==> src/rtl/buscador_caracter_if.sv <==
// Handshake and table-write bundle for buscador_caracter.
// Latency: none, wires only.
// Backpressure: carries the in_valid/in_ready and out_valid/out_ready pairs.
interface buscador_caracter_if #(
  parameter int ANCHO       = 7,
  parameter int PROFUNDIDAD = 36
);
  localparam int IW = $clog2(PROFUNDIDAD);

  // Table write port
  logic             wr_en;
  logic [IW-1:0]    wr_dir;
  logic [ANCHO-1:0] wr_dato;

  // Query side
  logic             in_valid;
  logic             in_ready;
  logic [ANCHO-1:0] in_caracter;

  // Result side
  logic             out_valid;
  logic             out_ready;
  logic [IW-1:0]    out_indice;
  logic             out_encontrado;

  // Producer of queries and table writes, consumer of results
  modport master (
    output wr_en, wr_dir, wr_dato,
    output in_valid, in_caracter,
    input  in_ready,
    input  out_valid, out_indice, out_encontrado,
    output out_ready
  );

  // The lookup engine itself
  modport slave (
    input  wr_en, wr_dir, wr_dato,
    input  in_valid, in_caracter,
    output in_ready,
    output out_valid, out_indice, out_encontrado,
    input  out_ready
  );
endinterface

==> src/rtl/buscador_caracter.sv <==
// Character lookup: scans a run-time written table one entry per clock, returns first matching index.
// Latency: hit at entry k -> out_valid k+1 edges after acceptance; miss -> PROFUNDIDAD edges.
// Backpressure: result held in LISTO until out_ready; in_ready low from acceptance until result taken.
// Optional case folding ('a'..'z' compared as 'A'..'Z') enabled by macro BUSCADOR_MAYUSCULAS_EN.
module buscador_caracter #(
  parameter int ANCHO       = 7,
  parameter int PROFUNDIDAD = 36
) (
  input  logic               clk,
  input  logic               rst,
  buscador_caracter_if.slave bus
);

  localparam int            IW     = $clog2(PROFUNDIDAD);
  localparam logic [IW-1:0] ULTIMO = IW'(PROFUNDIDAD - 1);

  typedef enum logic [1:0] {
    LIBRE = 2'd0,
    BUSCA = 2'd1,
    LISTO = 2'd2
  } estado_t;

  // Normalisation applied to both sides of every comparison. Only the low
  // seven bits are looked at; any wider bits pass through untouched.
  function automatic logic [ANCHO-1:0] plegar(input logic [ANCHO-1:0] c);
    logic [ANCHO-1:0] r;
    r = c;
`ifdef BUSCADOR_MAYUSCULAS_EN
    if ((c[6:0] >= 7'h61) && (c[6:0] <= 7'h7A)) begin
      r[5] = 1'b0;
    end
`endif
    return r;
  endfunction

  // Control and datapath state
  estado_t          estado_q,      estado_d;
  logic [IW-1:0]    puntero_q,     puntero_d;
  logic [ANCHO-1:0] caracter_q,    caracter_d;
  logic [IW-1:0]    indice_q,      indice_d;
  logic             encontrado_q,  encontrado_d;
  logic             out_valid_q,   out_valid_d;
  logic             in_ready_q,    in_ready_d;

  // Reference table: data has no reset, only the valid bits do
  logic [ANCHO-1:0]       tabla_dat_q [PROFUNDIDAD];
  logic [ANCHO-1:0]       tabla_dat_d [PROFUNDIDAD];
  logic [PROFUNDIDAD-1:0] tabla_vld_q, tabla_vld_d;

  logic aceptar;
  logic coincide;

  // A query is taken only while idle and advertising ready
  assign aceptar = bus.in_valid && in_ready_q && (estado_q == LIBRE);

  // Compare against registered table contents, so a same-cycle write to the
  // entry under test is only seen from the following cycle.
  assign coincide = tabla_vld_q[puntero_q] &&
                    (plegar(tabla_dat_q[puntero_q]) == plegar(caracter_q));

  // Table write decode: addresses at or beyond PROFUNDIDAD match no entry
  always_comb begin
    tabla_dat_d = tabla_dat_q;
    tabla_vld_d = tabla_vld_q;
    for (int i = 0; i < PROFUNDIDAD; i++) begin
      if (bus.wr_en && (bus.wr_dir == IW'(i))) begin
        tabla_dat_d[i] = bus.wr_dato;
        tabla_vld_d[i] = 1'b1;
      end
    end
  end

  // Search FSM next state and registered-output next values
  always_comb begin
    estado_d     = estado_q;
    puntero_d    = puntero_q;
    caracter_d   = caracter_q;
    indice_d     = indice_q;
    encontrado_d = encontrado_q;

    case (estado_q)
      LIBRE: begin
        if (aceptar) begin
          caracter_d = bus.in_caracter;
          puntero_d  = '0;
          estado_d   = BUSCA;
        end
      end

      BUSCA: begin
        if (coincide) begin
          indice_d     = puntero_q;
          encontrado_d = 1'b1;
          estado_d     = LISTO;
        end else if (puntero_q == ULTIMO) begin
          indice_d     = '0;
          encontrado_d = 1'b0;
          estado_d     = LISTO;
        end else begin
          puntero_d = puntero_q + IW'(1);
        end
      end

      LISTO: begin
        if (bus.out_ready) begin
          estado_d = LIBRE;
        end
      end

      default: begin
        estado_d = LIBRE;
      end
    endcase

    // Handshake outputs are decoded from the next state so they are flops
    out_valid_d = (estado_d == LISTO);
    in_ready_d  = (estado_d == LIBRE);
  end

  // Control, result and valid-bit registers with synchronous reset
  always_ff @(posedge clk) begin
    if (rst) begin
      estado_q     <= LIBRE;
      puntero_q    <= '0;
      caracter_q   <= '0;
      indice_q     <= '0;
      encontrado_q <= 1'b0;
      out_valid_q  <= 1'b0;
      in_ready_q   <= 1'b0;
      tabla_vld_q  <= '0;
    end else begin
      estado_q     <= estado_d;
      puntero_q    <= puntero_d;
      caracter_q   <= caracter_d;
      indice_q     <= indice_d;
      encontrado_q <= encontrado_d;
      out_valid_q  <= out_valid_d;
      in_ready_q   <= in_ready_d;
      tabla_vld_q  <= tabla_vld_d;
    end
  end

  // Table data storage, meaningful only where the valid bit is set
  always_ff @(posedge clk) begin
    tabla_dat_q <= tabla_dat_d;
  end

  assign bus.in_ready       = in_ready_q;
  assign bus.out_valid      = out_valid_q;
  assign bus.out_indice     = indice_q;
  assign bus.out_encontrado = encontrado_q;

endmodule

==> src/flat_wrapper.sv <==
// flat-port wrapper written by rule: the top's interface ports become plain ports
module buscador_caracter_flat 
#(
  parameter int ANCHO       = 7,
  parameter int PROFUNDIDAD = 36
)
  (clk, rst, bus_wr_en, bus_wr_dir, bus_wr_dato, bus_in_valid, bus_in_caracter, bus_in_ready, bus_out_valid, bus_out_indice, bus_out_encontrado, bus_out_ready);
  buscador_caracter_if #(.ANCHO(ANCHO), .PROFUNDIDAD(PROFUNDIDAD)) bus_i ();
  input  logic clk;
  input  logic rst;
  input wire logic [$bits(bus_i.wr_en)-1:0] bus_wr_en;
  input wire logic [$bits(bus_i.wr_dir)-1:0] bus_wr_dir;
  input wire logic [$bits(bus_i.wr_dato)-1:0] bus_wr_dato;
  input wire logic [$bits(bus_i.in_valid)-1:0] bus_in_valid;
  input wire logic [$bits(bus_i.in_caracter)-1:0] bus_in_caracter;
  output wire logic [$bits(bus_i.in_ready)-1:0] bus_in_ready;
  output wire logic [$bits(bus_i.out_valid)-1:0] bus_out_valid;
  output wire logic [$bits(bus_i.out_indice)-1:0] bus_out_indice;
  output wire logic [$bits(bus_i.out_encontrado)-1:0] bus_out_encontrado;
  input wire logic [$bits(bus_i.out_ready)-1:0] bus_out_ready;
  assign bus_i.wr_en = bus_wr_en;
  assign bus_i.wr_dir = bus_wr_dir;
  assign bus_i.wr_dato = bus_wr_dato;
  assign bus_i.in_valid = bus_in_valid;
  assign bus_i.in_caracter = bus_in_caracter;
  assign bus_in_ready = bus_i.in_ready;
  assign bus_out_valid = bus_i.out_valid;
  assign bus_out_indice = bus_i.out_indice;
  assign bus_out_encontrado = bus_i.out_encontrado;
  assign bus_i.out_ready = bus_out_ready;
  buscador_caracter #(.ANCHO(ANCHO), .PROFUNDIDAD(PROFUNDIDAD)) u_core (.clk(clk), .rst(rst), .bus(bus_i));
endmodule
==> config.mk <==
export PLATFORM = asap7
export DESIGN_NAME = buscador_caracter_flat
export DESIGN_NICKNAME = d
export VERILOG_FILES = /design/src/rtl/buscador_caracter_if.sv /design/src/rtl/buscador_caracter.sv /design/src/flat_wrapper.sv
export SDC_FILE = /design/constraint.sdc
export NUM_CORES = 1
export LEC_CHECK = 0
export ABC_AREA = 1
export BUFFER_PORTS_ARGS = -buffer_cell BUFx4_ASAP7_75t_R
export CAP_MARGIN = 20
export CORE_MARGIN = 1.5
export CORE_UTILIZATION = 45
export CORNER = WC
export CTS_CLUSTER_DIAMETER = 30
export DETAILED_ROUTE_END_ITERATION = 6
export SETUP_SLACK_MARGIN = 10.0
export SYNTH_ARGS = -nofsm -noshare
export SYNTH_HDL_FRONTEND = slang
export SYNTH_SLANG_ARGS = --single-unit
==> constraint.sdc <==
# times in ps, capacitances in fF
create_clock -name clk -period 1830 [get_ports clk]
set_input_delay 366 -clock clk [delete_from_list [all_inputs] [get_ports clk]]
set_output_delay 366 -clock clk [all_outputs]
set_load 0.5 [all_outputs]
==> asap7_excerpts/config.mk <==
# Excerpt of asap7/config.mk
# A value set with ?= is a default, which the design's own settings replace.
export DONT_USE_CELLS          = *x1p*_ASAP7* *xp*_ASAP7*
export DONT_USE_CELLS          += SDF* ICG*
export IO_PLACER_H             ?= M4
export IO_PLACER_V             ?= M5
export PLACE_DENSITY ?= 0.60
export MIN_ROUTING_LAYER       ?= M2
export MIN_CLK_ROUTING_LAYER   ?= M4
export MAX_ROUTING_LAYER       ?= M7
==> asap7_excerpts/tech.lef <==
# Excerpt of asap7/lef/asap7_tech_1x_201209.lef
LAYER M1
  TYPE ROUTING ;
  DIRECTION VERTICAL ;
  PITCH 0.036 ;
  WIDTH 0.018 ;
END M1
LAYER M2
  TYPE ROUTING ;
  DIRECTION HORIZONTAL ;
  WIDTH 0.018 ;
  PITCH 0.045 0.036 ;
END M2
LAYER M3
  TYPE ROUTING ;
  DIRECTION VERTICAL ;
  PITCH 0.036 ;
  WIDTH 0.018 ;
END M3
LAYER M4
  TYPE ROUTING ;
  DIRECTION HORIZONTAL ;
  PITCH 0.048 ;
  WIDTH 0.024 ;
END M4
LAYER M5
  TYPE ROUTING ;
  DIRECTION VERTICAL ;
  PITCH 0.048 ;
  WIDTH 0.024 ;
END M5
LAYER M6
  TYPE ROUTING ;
  DIRECTION HORIZONTAL ;
  PITCH 0.064 ;
  WIDTH 0.032 ;
END M6
LAYER M7
  TYPE ROUTING ;
  DIRECTION VERTICAL ;
  PITCH 0.064 ;
  WIDTH 0.032 ;
  TYPE ROUTING ;
  DIRECTION VERTICAL ;
END M7
# Excerpt of asap7/lef/asap7sc7p5t_28_R_1x_220121a.lef
SITE asap7sc7p5t
  CLASS CORE ;
  SIZE 0.054 BY 0.270 ;
END asap7sc7p5t
==> asap7_excerpts/setRC.tcl <==
# Excerpt of asap7/setRC.tcl
# Resistance in kohm and capacitance in fF, per um of wire. Final timing uses extracted values instead.
set_layer_rc -layer M2 -resistance 4.62311E-02 -capacitance 1.84542E-01
set_layer_rc -layer M3 -resistance 3.63251E-02 -capacitance 1.53955E-01
set_layer_rc -layer M4 -resistance 2.03083E-02 -capacitance 1.89434E-01
set_layer_rc -layer M5 -resistance 1.93005E-02 -capacitance 1.71593E-01
set_layer_rc -layer M6 -resistance 1.18619E-02 -capacitance 1.76146E-01
set_layer_rc -layer M7 -resistance 1.25311E-02 -capacitance 1.47030E-01
set_wire_rc -signal -resistance 3.23151E-02 -capacitance 1.73323E-01
set_wire_rc -clock -resistance 5.13971E-02 -capacitance 1.44549E-01
==> asap7_excerpts/cells.lib <==
/* An excerpt, not the whole library; the values are those that the flow read. It holds, for a
   selection of cell families, the type with the most total area after synthesis (run 1). It also
   covers part of the worst setup path after synthesis (run 1). Some of that path's arcs have their
   delay table, with only the index points near the path's slews and loads. Units and nominal
   conditions, the same in each file, are given once. Other cells, attributes and tables are
   omitted. */
/* asap7/lib/NLDM/asap7sc7p5t_AO_RVT_SS_nldm_211120.lib.gz */
library (asap7sc7p5t_AO_RVT_SS_nldm_211120) {
  delay_model : table_lookup;
  capacitive_load_unit (1,ff);
  leakage_power_unit : "1pW";
  time_unit : "1ps";
  voltage_unit : "1V";
  input_threshold_pct_fall : 50;
  input_threshold_pct_rise : 50;
  nom_temperature : 100;
  nom_voltage : 0.63;
  output_threshold_pct_fall : 50;
  output_threshold_pct_rise : 50;
  slew_lower_threshold_pct_fall : 10;
  slew_lower_threshold_pct_rise : 10;
  slew_upper_threshold_pct_fall : 90;
  slew_upper_threshold_pct_rise : 90;
  operating_conditions (PVT_0P63V_100C) {
    process : 1;
    temperature : 100;
    voltage : 0.63;
  }
  cell (AO21x1_ASAP7_75t_R) {
    area : 0.08748;
    leakage_power () {
      value : 1595.57;
    }
    pin (Y) {
      direction : output;
      function : "(A1 * A2) + (B)";
    }
    pin (A1) {
      direction : input;
      capacitance : 0.514506;
      rise_capacitance : 0.514506;
      fall_capacitance : 0.50706;
    }
    pin (A2) {
      direction : input;
      capacitance : 0.528252;
      rise_capacitance : 0.528014;
      fall_capacitance : 0.528252;
    }
    pin (B) {
      direction : input;
      capacitance : 0.529141;
      rise_capacitance : 0.525341;
      fall_capacitance : 0.529141;
    }
  }
}
/* asap7/lib/NLDM/asap7sc7p5t_INVBUF_RVT_SS_nldm_220122.lib.gz */
library (asap7sc7p5t_INVBUF_RVT_SS_nldm_211120) {
  lu_table_template (delay_template_7x7_x1) {
    variable_1 : input_net_transition;
    variable_2 : total_output_net_capacitance;
  }
  cell (BUFx2_ASAP7_75t_R) {
    area : 0.0729;
    pin (Y) {
      direction : output;
      function : "A";
      timing () {
        related_pin : "A";
        timing_sense : positive_unate;
        timing_type : combinational;
        cell_rise (delay_template_7x7_x1) {
          index_1 ("10, 20, 40, 80");
          index_2 ("1.44, 2.88, 5.76, 11.52");
          values ( \
            "26.3042, 31.6256, 41.1868, 59.9505", \
            "29.897, 35.1704, 44.8399, 63.53", \
            "36.702, 41.9959, 51.6744, 70.2806", \
            "46.8935, 52.3365, 62.1418, 80.8792" \
          );
        }
      }
    }
    pin (A) {
      direction : input;
      capacitance : 0.5065;
      rise_capacitance : 0.5065;
      fall_capacitance : 0.506375;
    }
  }
  cell (INVx1_ASAP7_75t_R) {
    area : 0.04374;
    pin (Y) {
      direction : output;
      function : "!A";
      timing () {
        related_pin : "A";
        timing_sense : negative_unate;
        timing_type : combinational;
        cell_rise (delay_template_7x7_x1) {
          index_1 ("5, 10");
          index_2 ("0.72, 1.44");
          values ( \
            "9.93603, 14.6233", \
            "11.7055, 16.4251" \
          );
        }
      }
    }
    pin (A) {
      direction : input;
      capacitance : 0.578766;
      rise_capacitance : 0.578766;
      fall_capacitance : 0.578112;
    }
  }
}
/* asap7/lib/NLDM/asap7sc7p5t_OA_RVT_SS_nldm_211120.lib.gz */
library (asap7sc7p5t_OA_RVT_SS_nldm_211120) {
  lu_table_template (delay_template_7x7_x1) {
    variable_1 : input_net_transition;
    variable_2 : total_output_net_capacitance;
  }
  cell (OA21x2_ASAP7_75t_R) {
    area : 0.10206;
    pin (Y) {
      direction : output;
      function : "(A1 * B) + (A2 * B)";
      timing () {
        related_pin : "A1";
        timing_sense : positive_unate;
        timing_type : combinational;
        cell_rise (delay_template_7x7_x1) {
          index_1 ("40, 80");
          index_2 ("1.44, 2.88");
          values ( \
            "41.7221, 47.4843", \
            "52.1148, 57.9889" \
          );
        }
      }
    }
    pin (A1) {
      direction : input;
      capacitance : 0.513005;
      rise_capacitance : 0.508331;
      fall_capacitance : 0.513005;
    }
    pin (A2) {
      direction : input;
      capacitance : 0.542924;
      rise_capacitance : 0.542924;
      fall_capacitance : 0.542145;
    }
    pin (B) {
      direction : input;
      capacitance : 0.531608;
      rise_capacitance : 0.531608;
      fall_capacitance : 0.525547;
    }
  }
}
/* asap7/lib/NLDM/asap7sc7p5t_SEQ_RVT_SS_nldm_220123.lib */
library (asap7sc7p5t_SEQ_RVT_SS_nldm_220123) {
  cell (DFFHQNx1_ASAP7_75t_R) {
    area : 0.2916;
    leakage_power () {
      value : 3148.24;
    }
    pin (QN) {
      direction : output;
      function : "IQN";
    }
    pin (CLK) {
      direction : input;
      capacitance : 0.446638;
      rise_capacitance : 0.446567;
      fall_capacitance : 0.446638;
    }
    pin (D) {
      direction : input;
      capacitance : 0.524726;
      rise_capacitance : 0.524726;
      fall_capacitance : 0.518657;
    }
    ff (IQN,IQNN) {
      clocked_on : "CLK";
      next_state : "!D";
    }
  }
}
/* asap7/lib/NLDM/asap7sc7p5t_SIMPLE_RVT_SS_nldm_211120.lib.gz */
library (asap7sc7p5t_SIMPLE_RVT_SS_nldm_211120) {
  lu_table_template (delay_template_7x7_x1) {
    variable_1 : input_net_transition;
    variable_2 : total_output_net_capacitance;
  }
  cell (AND3x1_ASAP7_75t_R) {
    area : 0.08748;
    pin (Y) {
      direction : output;
      function : "(A * B * C)";
      timing () {
        related_pin : "A";
        timing_sense : positive_unate;
        timing_type : combinational;
        cell_rise (delay_template_7x7_x1) {
          index_1 ("10, 20, 40");
          index_2 ("0.72, 1.44");
          values ( \
            "33.5846, 39.4372", \
            "36.3848, 42.2546", \
            "42.2451, 48.0964" \
          );
        }
      }
      timing () {
        related_pin : "B";
        timing_sense : positive_unate;
        timing_type : combinational;
        cell_rise (delay_template_7x7_x1) {
          index_1 ("5, 10, 20");
          index_2 ("0.72, 1.44");
          values ( \
            "33.6569, 39.564", \
            "34.9345, 40.8306", \
            "37.3614, 43.2361" \
          );
        }
      }
    }
    pin (A) {
      direction : input;
      capacitance : 0.548668;
      rise_capacitance : 0.547046;
      fall_capacitance : 0.548668;
    }
    pin (B) {
      direction : input;
      capacitance : 0.511133;
      rise_capacitance : 0.511133;
      fall_capacitance : 0.501984;
    }
    pin (C) {
      direction : input;
      capacitance : 0.510343;
      rise_capacitance : 0.510343;
      fall_capacitance : 0.499426;
    }
  }
  cell (NOR2x1_ASAP7_75t_R) {
    area : 0.08748;
    leakage_power () {
      value : 1352.53;
    }
    pin (Y) {
      direction : output;
      function : "(!A * !B)";
    }
    pin (A) {
      direction : input;
      capacitance : 0.940205;
      rise_capacitance : 0.913092;
      fall_capacitance : 0.940205;
    }
    pin (B) {
      direction : input;
      capacitance : 0.955654;
      rise_capacitance : 0.955654;
      fall_capacitance : 0.953931;
    }
  }
}
; Use of the excerpt's cells after synthesis (run 1)
[synth_cells_by_type]
columns = cell_type, n, area_um2
row1 = DFFHQNx1, 311, 90.688
row2 = AO21x1, 291, 25.457
row3 = NOR2x1, 202, 17.671
row4 = AND3x1, 131, 11.460
row5 = INVx1, 216, 9.448
row6 = BUFx2, 106, 7.727
row7 = OA21x2, 55, 5.613
row8 = types not in the excerpt (26), 542, 60.420
row9 = total, 1854, 228.483

; Worst setup path after synthesis (run 1), arc by arc
; No wires, ideal clock.
[synth_launch]
kind = input to register
input_arrival_ps = 366.0
[synth_arcs]
columns = cell_type, pins, edges, input_slew_ps, fanout, load_fF, cell_delay_ps, out_arrival_ps
row1 = INVx1, A to Y, fall to rise, 0.0, 2, 1.06, 10.4, 376.4
row2 = AND3x1, B to Y, rise to rise, 18.4, 1, 0.51, 35.2, 411.6
row3 = BUFx2, A to Y, rise to rise, 17.4, 9, 4.30, 39.0, 450.6
row4 = AND3x1, A to Y, rise to rise, 36.3, 1, 0.51, 39.4, 490.0
row5 = BUFx2, A to Y, rise to rise, 17.8, 6, 5.28, 42.5, 532.5
row6 = BUFx2, A to Y, rise to rise, 43.0, 10, 6.12, 53.6, 586.1
row7 = OA21x2, A1 to Y, rise to rise, 49.1, 1, 0.52, 40.4, 626.5
[synth_capture]
arrival_time_ps = 626.5
t_required_ps = 1801.6
slack_ps = 1175.1

==> results of run 1 <==
==> power breakdown <==
group          internal, mW  total, mW  leakage, nW  switching (mW)
logic                0.0361     0.0741         1800          0.0362
clock network        0.0601      0.115          146          0.0552
registers             0.197      0.212          921          0.0148
==> per-layer routing <==
metal	share of wire [%]	global-route usage, %	vias to the layer above
M2	41	23.97	8529
M1	-	-	5904
M5	1.9	1.524	3
M6	0	0	2
M7	0	0	-
M3	50	20.46	702
M4	6.9	1.477	79
==> state kept, by name, summed over array words and instances, names as in the netlist <==
| name | count |
|---|---|
| u_core.bus.out_encontrado | 1 |
| u_core.bus.in_ready | 1 |
| u_core.puntero_q | 6 |
| u_core.tabla_dat_q | 252 |
| u_core.estado_q | 1 |
| u_core.caracter_q | 7 |
| u_core.bus.out_valid | 1 |
| u_core.tabla_vld_q | 36 |
| u_core.bus.out_indice | 6 |
==> kinds of logic (layout without fill, tap and decap cells) <==
logic type	Yosys count	after routing	share of synthesized area, %
and+or+nand+nor	570	570	22.67
buffers and inverters	356	299	9.087
AOI/OAI and AO/OA	612	612	28.20
DFF	311	311	39.69
xor gates and xnor gates	5	5	0.3510
==> cell type report <==
type                            instances  area (um^2)  area share [%]
Clock inverter                          1       0.1458         0.06229
Timing Repair Buffer                   47        4.593           1.962
Multi-Input combinational cell       1187        117.0           50.00
Clock buffer                           30        6.853           2.927
Sequential cell                       311        90.78           38.78
Tap cell                              166        4.841           2.068
Inverter                              221        9.842           4.204
==> worst max-delay path, cell delays in order, from the launching register on <==
cell,delay [ps]
DFFHQNx2,158
BUFx2,127
INVx5,94
NAND2x2,110
BUFx2,130
OAI21x1,37
AOI211x1,34
NOR2x1,32
OAI21x1,30
OAI21x1,40
NAND2x1,35
NAND2x1,23
NOR2x1,22
NAND2x1,18
OAI21x1,37
NAND2x2,42
NAND2x1,45
AND2x2,39
==> synthesized netlist by cell type, types with 29 or more instances <==
library cell and count:
AND2x2 83, AND3x1 131, AO21x1 291, AOI211x1 29, AOI21x1 106, BUFx2 106, DFFHQNx1 311, INVx1 216
NAND2x1 123, NOR2x1 202, OA21x2 55, OAI21x1 107
==> worst max path at each step <==
stage                         from                     end  slack [ps]  depth (start not counted)
6_report       u_core.puntero_q[1]    u_core.bus.out_valid         699                         17
4_1_cts        u_core.puntero_q[1]    u_core.bus.out_valid         727                         17
3_5_place_dp   u_core.puntero_q[1]    u_core.bus.out_valid         727                         17
5_1_grt        u_core.puntero_q[1]    u_core.bus.out_valid         659                         17
2_1_floorplan        bus_wr_dir[5]  u_core.tabla_vld_q[12]        1175                          7
3_3_place_gp   u_core.puntero_q[1]    u_core.bus.out_valid         730                         17
==> metrics by stage <==
step	total power, mW	instances	setup slack, ps	hold WS, ps
after floorplan	0.2809	1854	1175	75.38
after global placement	0.2906	1932	730.2	78.13
after detailed placement	0.2908	1932	727.0	79.67
after CTS	0.4027	1963	727.2	79.83
after global routing	0.4123	1963	659.4	82.92
final	0.4017	1963	698.6	79.53
==> metrics.yaml, run 1 <==
synthArstFlopShare_pct: 0
hold_class: "flop to flop"
final_util_pct: 46.39
insertion_delay_ps: 131
slew_headroom_pct: 10.34
clock-root-buffer: "BUFx8"
fin_worst_skew_ps: 11.61
io_buffers: 33
cts_sinks: 311
end_kind: "flop"
syn_inst: 1854
drtAntennaViolNets: 0
synth.yosys.seq_area_share_pct: 39.69
holdPathStages: 1
maxCapViolCount: 0
rr_worst_depth: 17
place.gp.congestion: 0.5874
die_h_um: 25.53
clk_path_buf_depth: 3
synth_top_area_share_pct: 39.69
fmax_ghz: 0.8839
arrival_ps: 1244
report.final.slew_viol_count: 0
ios: 34
drc_errors: 0
synthTopCellsByArea: "DFFHQNx1 (40%), AO21x1 (11%), NOR2x1 (7.7%)"
n_antenna_cell: 0
fin_crit_ps: 1131
setup_viol: 0
grt_pass1_vias: 13320
rows: 83
gr-total-overflow: 0
drive_above_1_share_pct: 13.69
dpl_cell_area_um2: 227.1
hpwlAfterDp_um: 3454
p_leak_nw: 2864
m3_wirelength_um: 2669
tritoncts: "built"
fillers: 2529
dieArea_um2: 651.9
synth.net_count: 1879
synth_warnings: 1
p_per_area_nw_per_um2: 1716
numCtsBuffers: 19
nets: 1812
drt_first_pass_iters: 4
avgSynthCellArea_um2: 0.1232
finalHoldViolCount: 0
synth_area_um2: 228.5
rrSetupSlack_ps: 699
routed-via-count: 15220
outcome: "completed"
dr_wl_m4_um: 373
clkSlewWorstSetupHoldPaths_ps: 24
syn_to_final_growth_pct: 2.451
finalInstanceArea_um2: 234.1
setup_tns_ps: 0
cts_setup_buffers: 0
path_class: "flop to flop"
synth_flop_cell: "DFFHQNx1"
ys_seq_elements: 311
required_ps: 1942
via_per_inst: 7.753
final_cell_mix: "DFFHQNx1 (307), AO21x1 (291), INVx1 (215)"
mostFrequentLayoutCell: "DFFHQNx1"
netlist-cell-type-count: 33
r2r-start: "u_core.puntero_q[1]"
rsz0062_at_grt: "false"
ir_drop_v: 0.0006975
grt_pass1_wl_um: 7960
routed_wl_um: 5374
cp_max_fo: 33
min_from: "u_core.tabla_vld_q[23]"
finalCritPeriodShare_pct: 61.83
cts_max_level: 1
holdPathEnd: "u_core.tabla_vld_q[23]"
crit-reg2reg-capture: "u_core.bus.out_valid"
m2_length_um: 2227
ctsResizeCount: 0
track_usage_pct: 9.806
wl_per_cell_um: 2.738
start_kind: "flop"
core_area_um2: 504.6
die_w_um: 25.53
yosysTopAreaCell: "DFFHQNx1"
grt_max_degree: 82
worst_pin_slew_ps: 286.9
initial_core_util_pct: 45.28
cts_hold_buf: 0
drt_first_iter_violations: 205
Note: power is estimated with default switching activity, not from simulation.
==> inputs of run 2 (changes only) <==
--- a/config.mk
+++ b/config.mk
@@ -13,6 +13,7 @@
 export CORNER = WC
 export CTS_CLUSTER_DIAMETER = 30
 export DETAILED_ROUTE_END_ITERATION = 6
+export PLACE_DENSITY = 0.65
 export SETUP_SLACK_MARGIN = 10.0
 export SYNTH_ARGS = -nofsm -noshare
 export SYNTH_HDL_FRONTEND = slang
==> constraint.sdc (replaced) <==
# times in ps, capacitances in fF
create_clock -name clk -period 959 [get_ports clk]
set_input_delay 191.8 -clock clk [delete_from_list [all_inputs] [get_ports clk]]
set_output_delay 191.8 -clock clk [all_outputs]
set_load 0.5 [all_outputs]
==> run 2 against run 1 <==
Die area did not move. Worst hold slack got worse by 0.75 ps. Utilization rose by 0.24 points. Sequential share of layout area fell by 0.20 points. Non-clock buffer count rose by 6. Via count rose by 1.1%. Critical endpoint unchanged.
==> metrics.yaml, run 2 (same netlist as run 1, synthesis figures left out) <==
wl_per_cell_um: 2.692
path_delay_family: "simple AND/OR/NAND/NOR gates"
outcome: "completed"
m3_wirelength_um: 2622
largest_reg_flops: 252
fin_cells: 1971
start_kind: "flop"
dieArea_um2: 651.9
hold_class: "flop to flop"
ctsResizeCount: 0
end_kind: "flop"
required_ps: 1061
gr-total-overflow: 0
dr_wl_m4_um: 445
p_per_area_nw_per_um2: 3280
rsz0062_at_grt: "false"
cts_hold_buf: 0
arrival_ps: 918
drt_first_iter_violations: 345
fin_worst_skew_ps: 12.22
cts_setup_buffers: 0
maxCapViolCount: 0
m2_length_um: 2134
cp_slowest_stage_delay_ps: 148
slew_headroom_pct: 15.45
tritoncts: "built"
clkSlewWorstSetupHoldPaths_ps: 23
die_w_um: 25.53
track_usage_pct: 9.730
final_cell_mix: "DFFHQNx1 (307), AO21x1 (291), INVx1 (215)"
fmax_ghz: 1.226
initial_core_util_pct: 45.28
fillers: 2495
report.final.slew_viol_count: 0
cp_max_fo: 34
drc_errors: 0
routed_wl_um: 5306
worst_pin_slew_ps: 270.6
hpwlAfterDp_um: 3528
drtAntennaViolNets: 0
routed-via-count: 15380
syn_to_final_growth_pct: 2.974
p_leak_nw: 2900
setup_tns_ps: 0
final_util_pct: 46.62
ir_drop_v: 0.001518
critical_path_buf_inv_count: 2
place.gp.congestion: 0.5914
clk_path_buf_depth: 3
io_buffers: 33
crit_chain: "INVx5 > BUFx5 > AO21x1 > AOI21x1 > OAI21x1 > NOR2x1 > NOR2x1 > OAI21x1 > NAND2x1 > NAND2x1 > NOR2x1 > NAND2x1 > OAI21x1 > NAND2x2 > NAND2x1 > AND2x2"
ios: 34
drive_above_1_share_pct: 14.07
setup_viol: 0
nets: 1818
cts_sinks: 311
rows: 83
drt_first_pass_iters: 4
clock-root-buffer: "BUFx8"
n_antenna_cell: 0
regMostFlops: "u_core.tabla_dat_q"
largestRegisters: "u_core.tabla_dat_q (252), u_core.tabla_vld_q (36), u_core.caracter_q (7)"
finalHoldViolCount: 0
worst_path_max_delay_cell: "DFFHQNx2"
grt_pass1_vias: 13610
path_class: "flop to flop"
mostFrequentLayoutCell: "DFFHQNx1"
via_per_inst: 7.804
fin_crit_ps: 815.5
insertion_delay_ps: 126
cts_max_level: 1
grt_max_degree: 62
numCtsBuffers: 19
hold_ws_ps: 78.78
core_area_um2: 504.6
place_inst: 1938
grt_pass1_wl_um: 7941
finalCritPeriodShare_pct: 85.03
critical_path.most_common_cell: "NAND2x1"
die_h_um: 25.53
total_power_mw: 0.7717
[run 2: layout make-up]
type | count | area, um^2 | share of cell area, %
inverter | 221 | 9.842 | 4.183
timing repair buffer | 53 | 5.249 | 2.231
tap | 166 | 4.841 | 2.057
clock buffer | 30 | 7.319 | 3.111
sequential | 311 | 90.78 | 38.58
clock inverter | 3 | 0.2187 | 0.09295
multi-input combinational | 1187 | 117.0 | 49.74
[run 2: where the power goes]
part	internal, mW	total, mW	switching (mW)	leakage (nW)
Clock	0.124	0.229	0.105	157
Combinational	0.0688	0.139	0.0679	1820
Sequential	0.375	0.404	0.0280	921
Total	0.568	0.772	0.201	2900
[run 2: worst paths after layout]
path / startpoint / endpoint / slack, ps / cells past startpoint
max reg2reg: u_core.puntero_q[1] / u_core.bus.out_valid / 144 / 16
min reg2reg: u_core.tabla_vld_q[26] / u_core.tabla_vld_q[26] / 79 / 1
min: u_core.tabla_vld_q[26] / u_core.tabla_vld_q[26] / 79 / 1
max: u_core.puntero_q[1] / u_core.bus.out_valid / 144 / 16
[run 2: stage by stage]
| stage | instance area, um^2 | setup slack [ps] |
|---|---|---|
| after detailed placement | 227.7 | 157.6 |
| after floorplan | 228.5 | 360.1 |
| after CTS | 235.3 | 158.7 |
| after global placement | 227.7 | 168.3 |
| after global routing | 235.3 | 117.6 |
| final | 235.3 | 143.5 |
[run 2: routing by layer]
layer	GRT usage (%)	up-vias	part of all wire, %
M3	20.32	816	49
M1	-	5918	-
M6	0	0	0
M2	23.70	8560	40
M7	0	-	0
M4	1.697	87	8.4
M5	1.338	0	2.0
==> inputs of run 3 (changes only) <==
--- a/config.mk
+++ b/config.mk
@@ -8,12 +8,14 @@
 export ABC_AREA = 1
 export BUFFER_PORTS_ARGS = -buffer_cell BUFx4_ASAP7_75t_R
 export CAP_MARGIN = 20
+export CELL_PAD_IN_SITES_DETAIL_PLACEMENT = 0
+export CELL_PAD_IN_SITES_GLOBAL_PLACEMENT = 1
 export CORE_MARGIN = 1.5
 export CORE_UTILIZATION = 45
 export CORNER = WC
 export CTS_CLUSTER_DIAMETER = 30
 export DETAILED_ROUTE_END_ITERATION = 6
-export PLACE_DENSITY = 0.65
+export PLACE_DENSITY_LB_ADDON = 0.1
 export SETUP_SLACK_MARGIN = 10.0
 export SYNTH_ARGS = -nofsm -noshare
 export SYNTH_HDL_FRONTEND = slang
==> constraint.sdc (replaced) <==
# times in ps, capacitances in fF
create_clock -name clk -period 1020 [get_ports clk]
set_input_delay 204 -clock clk [delete_from_list [all_inputs] [get_ports clk]]
set_output_delay 204 -clock clk [all_outputs]
set_load 0.5 [all_outputs]
==> run 3 against run 2 <==
Non-clock buffer count increased by 3. Worst hold slack lost 0.21 ps. Setup slack better by 41 ps. Combinational power shrank 6%. Via count is 0.42% lower. Final cell count rose by 0.30%. Global-route usage rose by 0.61 points. Count of clock-buffer cells in the layout decreased by 1. Utilization rose by 0.12 points. Critical path depth is 1 higher. Critical path type unchanged. Highest routed layer unchanged.
==> metrics.yaml, run 3 (same netlist as run 1, synthesis figures left out) <==
grt_pass1_vias: 13310
arrival_ps: 935
report.final.slew_viol_count: 0
ctsResizeCount: 0
routed_wl_um: 5653
grt_pass1_wl_um: 8290
die_h_um: 25.53
p_comb_share_pct: 18.0
clkSlewWorstSetupHoldPaths_ps: 24
dpl_cell_area_um2: 227.8
mostFrequentLayoutCell: "DFFHQNx1"
track_usage_pct: 10.34
dieArea_um2: 651.9
largestRegisters: "u_core.tabla_dat_q (252), u_core.tabla_vld_q (36), u_core.caracter_q (7)"
drc_errors: 0
hold_class: "flop to flop"
rsz0062_at_grt: "false"
cp_max_fo: 37
clk_path_buf_depth: 3
m2_length_um: 2453
regMostFlops: "u_core.tabla_dat_q"
slew_headroom_pct: 19.60
insertion_delay_ps: 130
cts_sinks: 311
drt_first_pass_iters: 4
final_cell_mix: "DFFHQNx1 (307), AO21x1 (291), INVx1 (215)"
grt_max_degree: 49
netSwitchingPower_mw: 0.1948
tritoncts: "built"
io_buffers: 33
fmax_ghz: 1.196
p_per_area_nw_per_um2: 3090
drtAntennaViolNets: 0
hpwlAfterDp_um: 3737
routed-via-count: 15320
path_class: "flop to flop"
finalCritPeriodShare_pct: 81.94
setup_viol: 0
place.gp.congestion: 0.5747
cp_slowest_stage_delay_ps: 119
finalHoldViolCount: 0
fin_crit_ps: 835.8
drive_above_1_share_pct: 14.36
critical_path.most_common_cell: "OAI21x1"
core_area_um2: 504.6
maxCapViolCount: 0
p_int_mw: 0.5313
path_delay_family: "compound AO/OA/AOI/OAI gates"
setup_tns_ps: 0
p_sw_share_pct: 26.73
cts_setup_buffers: 0
largest_reg_flops: 252
pwr-share-clk_pct: 30.0
pwr-share-seq_pct: 52.0
required_ps: 1120
crit_chain: "BUFx2 > NOR2x2 > BUFx3 > AOI21x1 > OAI21x1 > NOR2x1 > OAI21x1 > OAI21x1 > OAI21x1 > NAND2x1 > NAND2x1 > NOR2x1 > NAND2x1 > OAI21x1 > OAI21x1 > NAND2x1 > AOI21x1"
gr-total-overflow: 0
cts_hold_buf: 0
clock-root-buffer: "BUFx8"
n_antenna_cell: 0
numCtsBuffers: 20
fin_cells: 1977
worst_path_max_delay_cell: "DFFHQNx2"
ios: 34
place_inst: 1941
ir_drop_v: 0.001262
wl_per_cell_um: 2.859
via_per_inst: 7.748
total_power_mw: 0.7290
start_kind: "flop"
finalInstanceArea_um2: 235.9
nets: 1822
syn_to_final_growth_pct: 3.242
initial_core_util_pct: 45.28
dr_wl_m4_um: 307
m3_wirelength_um: 2802
drt_first_iter_violations: 279
outcome: "completed"
p_leak_nw: 2895
end_kind: "flop"
fin_worst_skew_ps: 12.95
rows: 83
worst_pin_slew_ps: 257.3
die_w_um: 25.53
critical_path_buf_inv_count: 2
cts_max_level: 1
## run 3: power by group through the flow
stage / combinational [mW] / clock [mW] / sequential [mW]
2_1_floorplan: 0.117 / 0 / 0.385
6_report: 0.131 / 0.219 / 0.379
3_5_place_dp: 0.131 / 0 / 0.388
5_1_grt: 0.138 / 0.230 / 0.381
4_1_cts: 0.132 / 0.221 / 0.379
3_3_place_gp: 0.130 / 0 / 0.388
## run 3: stage by stage
stage / utilization (%) / hold slack, ps / setup slack [ps]
final: 46.75 / 78.56 / 184.2
after global routing: 46.75 / 81.67 / 149.7
after CTS: 46.75 / 79.16 / 190.8
after detailed placement: 45.13 / 79.04 / 197.5
after global placement: 45.13 / 78.65 / 203.0
after floorplan: - / 75.38 / 421.1
## run 3: layer usage
layer | track usage, % | vias up | part of all wire, %
M3 | 21.64 | 646 | 50
M6 | 0 | 0 | 0
M4 | 1.328 | 75 | 5.4
M2 | 25.74 | 8668 | 43
M7 | 0 | - | 0
M5 | 1.239 | 0 | 1.6
M1 | - | 5928 | -
## run 3: final timing paths
kind / from / end / slack [ps] / cells past startpoint
worst max-delay path: u_core.puntero_q[1] / u_core.puntero_q[2] / 184 / 17
worst max register to register: u_core.puntero_q[1] / u_core.puntero_q[2] / 184 / 17
worst min-delay path: u_core.tabla_vld_q[16] / u_core.tabla_vld_q[16] / 79 / 1
worst min register to register: u_core.tabla_vld_q[16] / u_core.tabla_vld_q[16] / 79 / 1
## run 3: area by class of cell
type,instances,area (um^2)
clock inverters,7,1.123
inverters,221,9.842
flip-flops and latches,311,90.78
fillers,2617,268.7
multi-input cells,1187,117.0
well taps,166,4.841
repair buffers,56,5.263
clock buffers,29,7.013
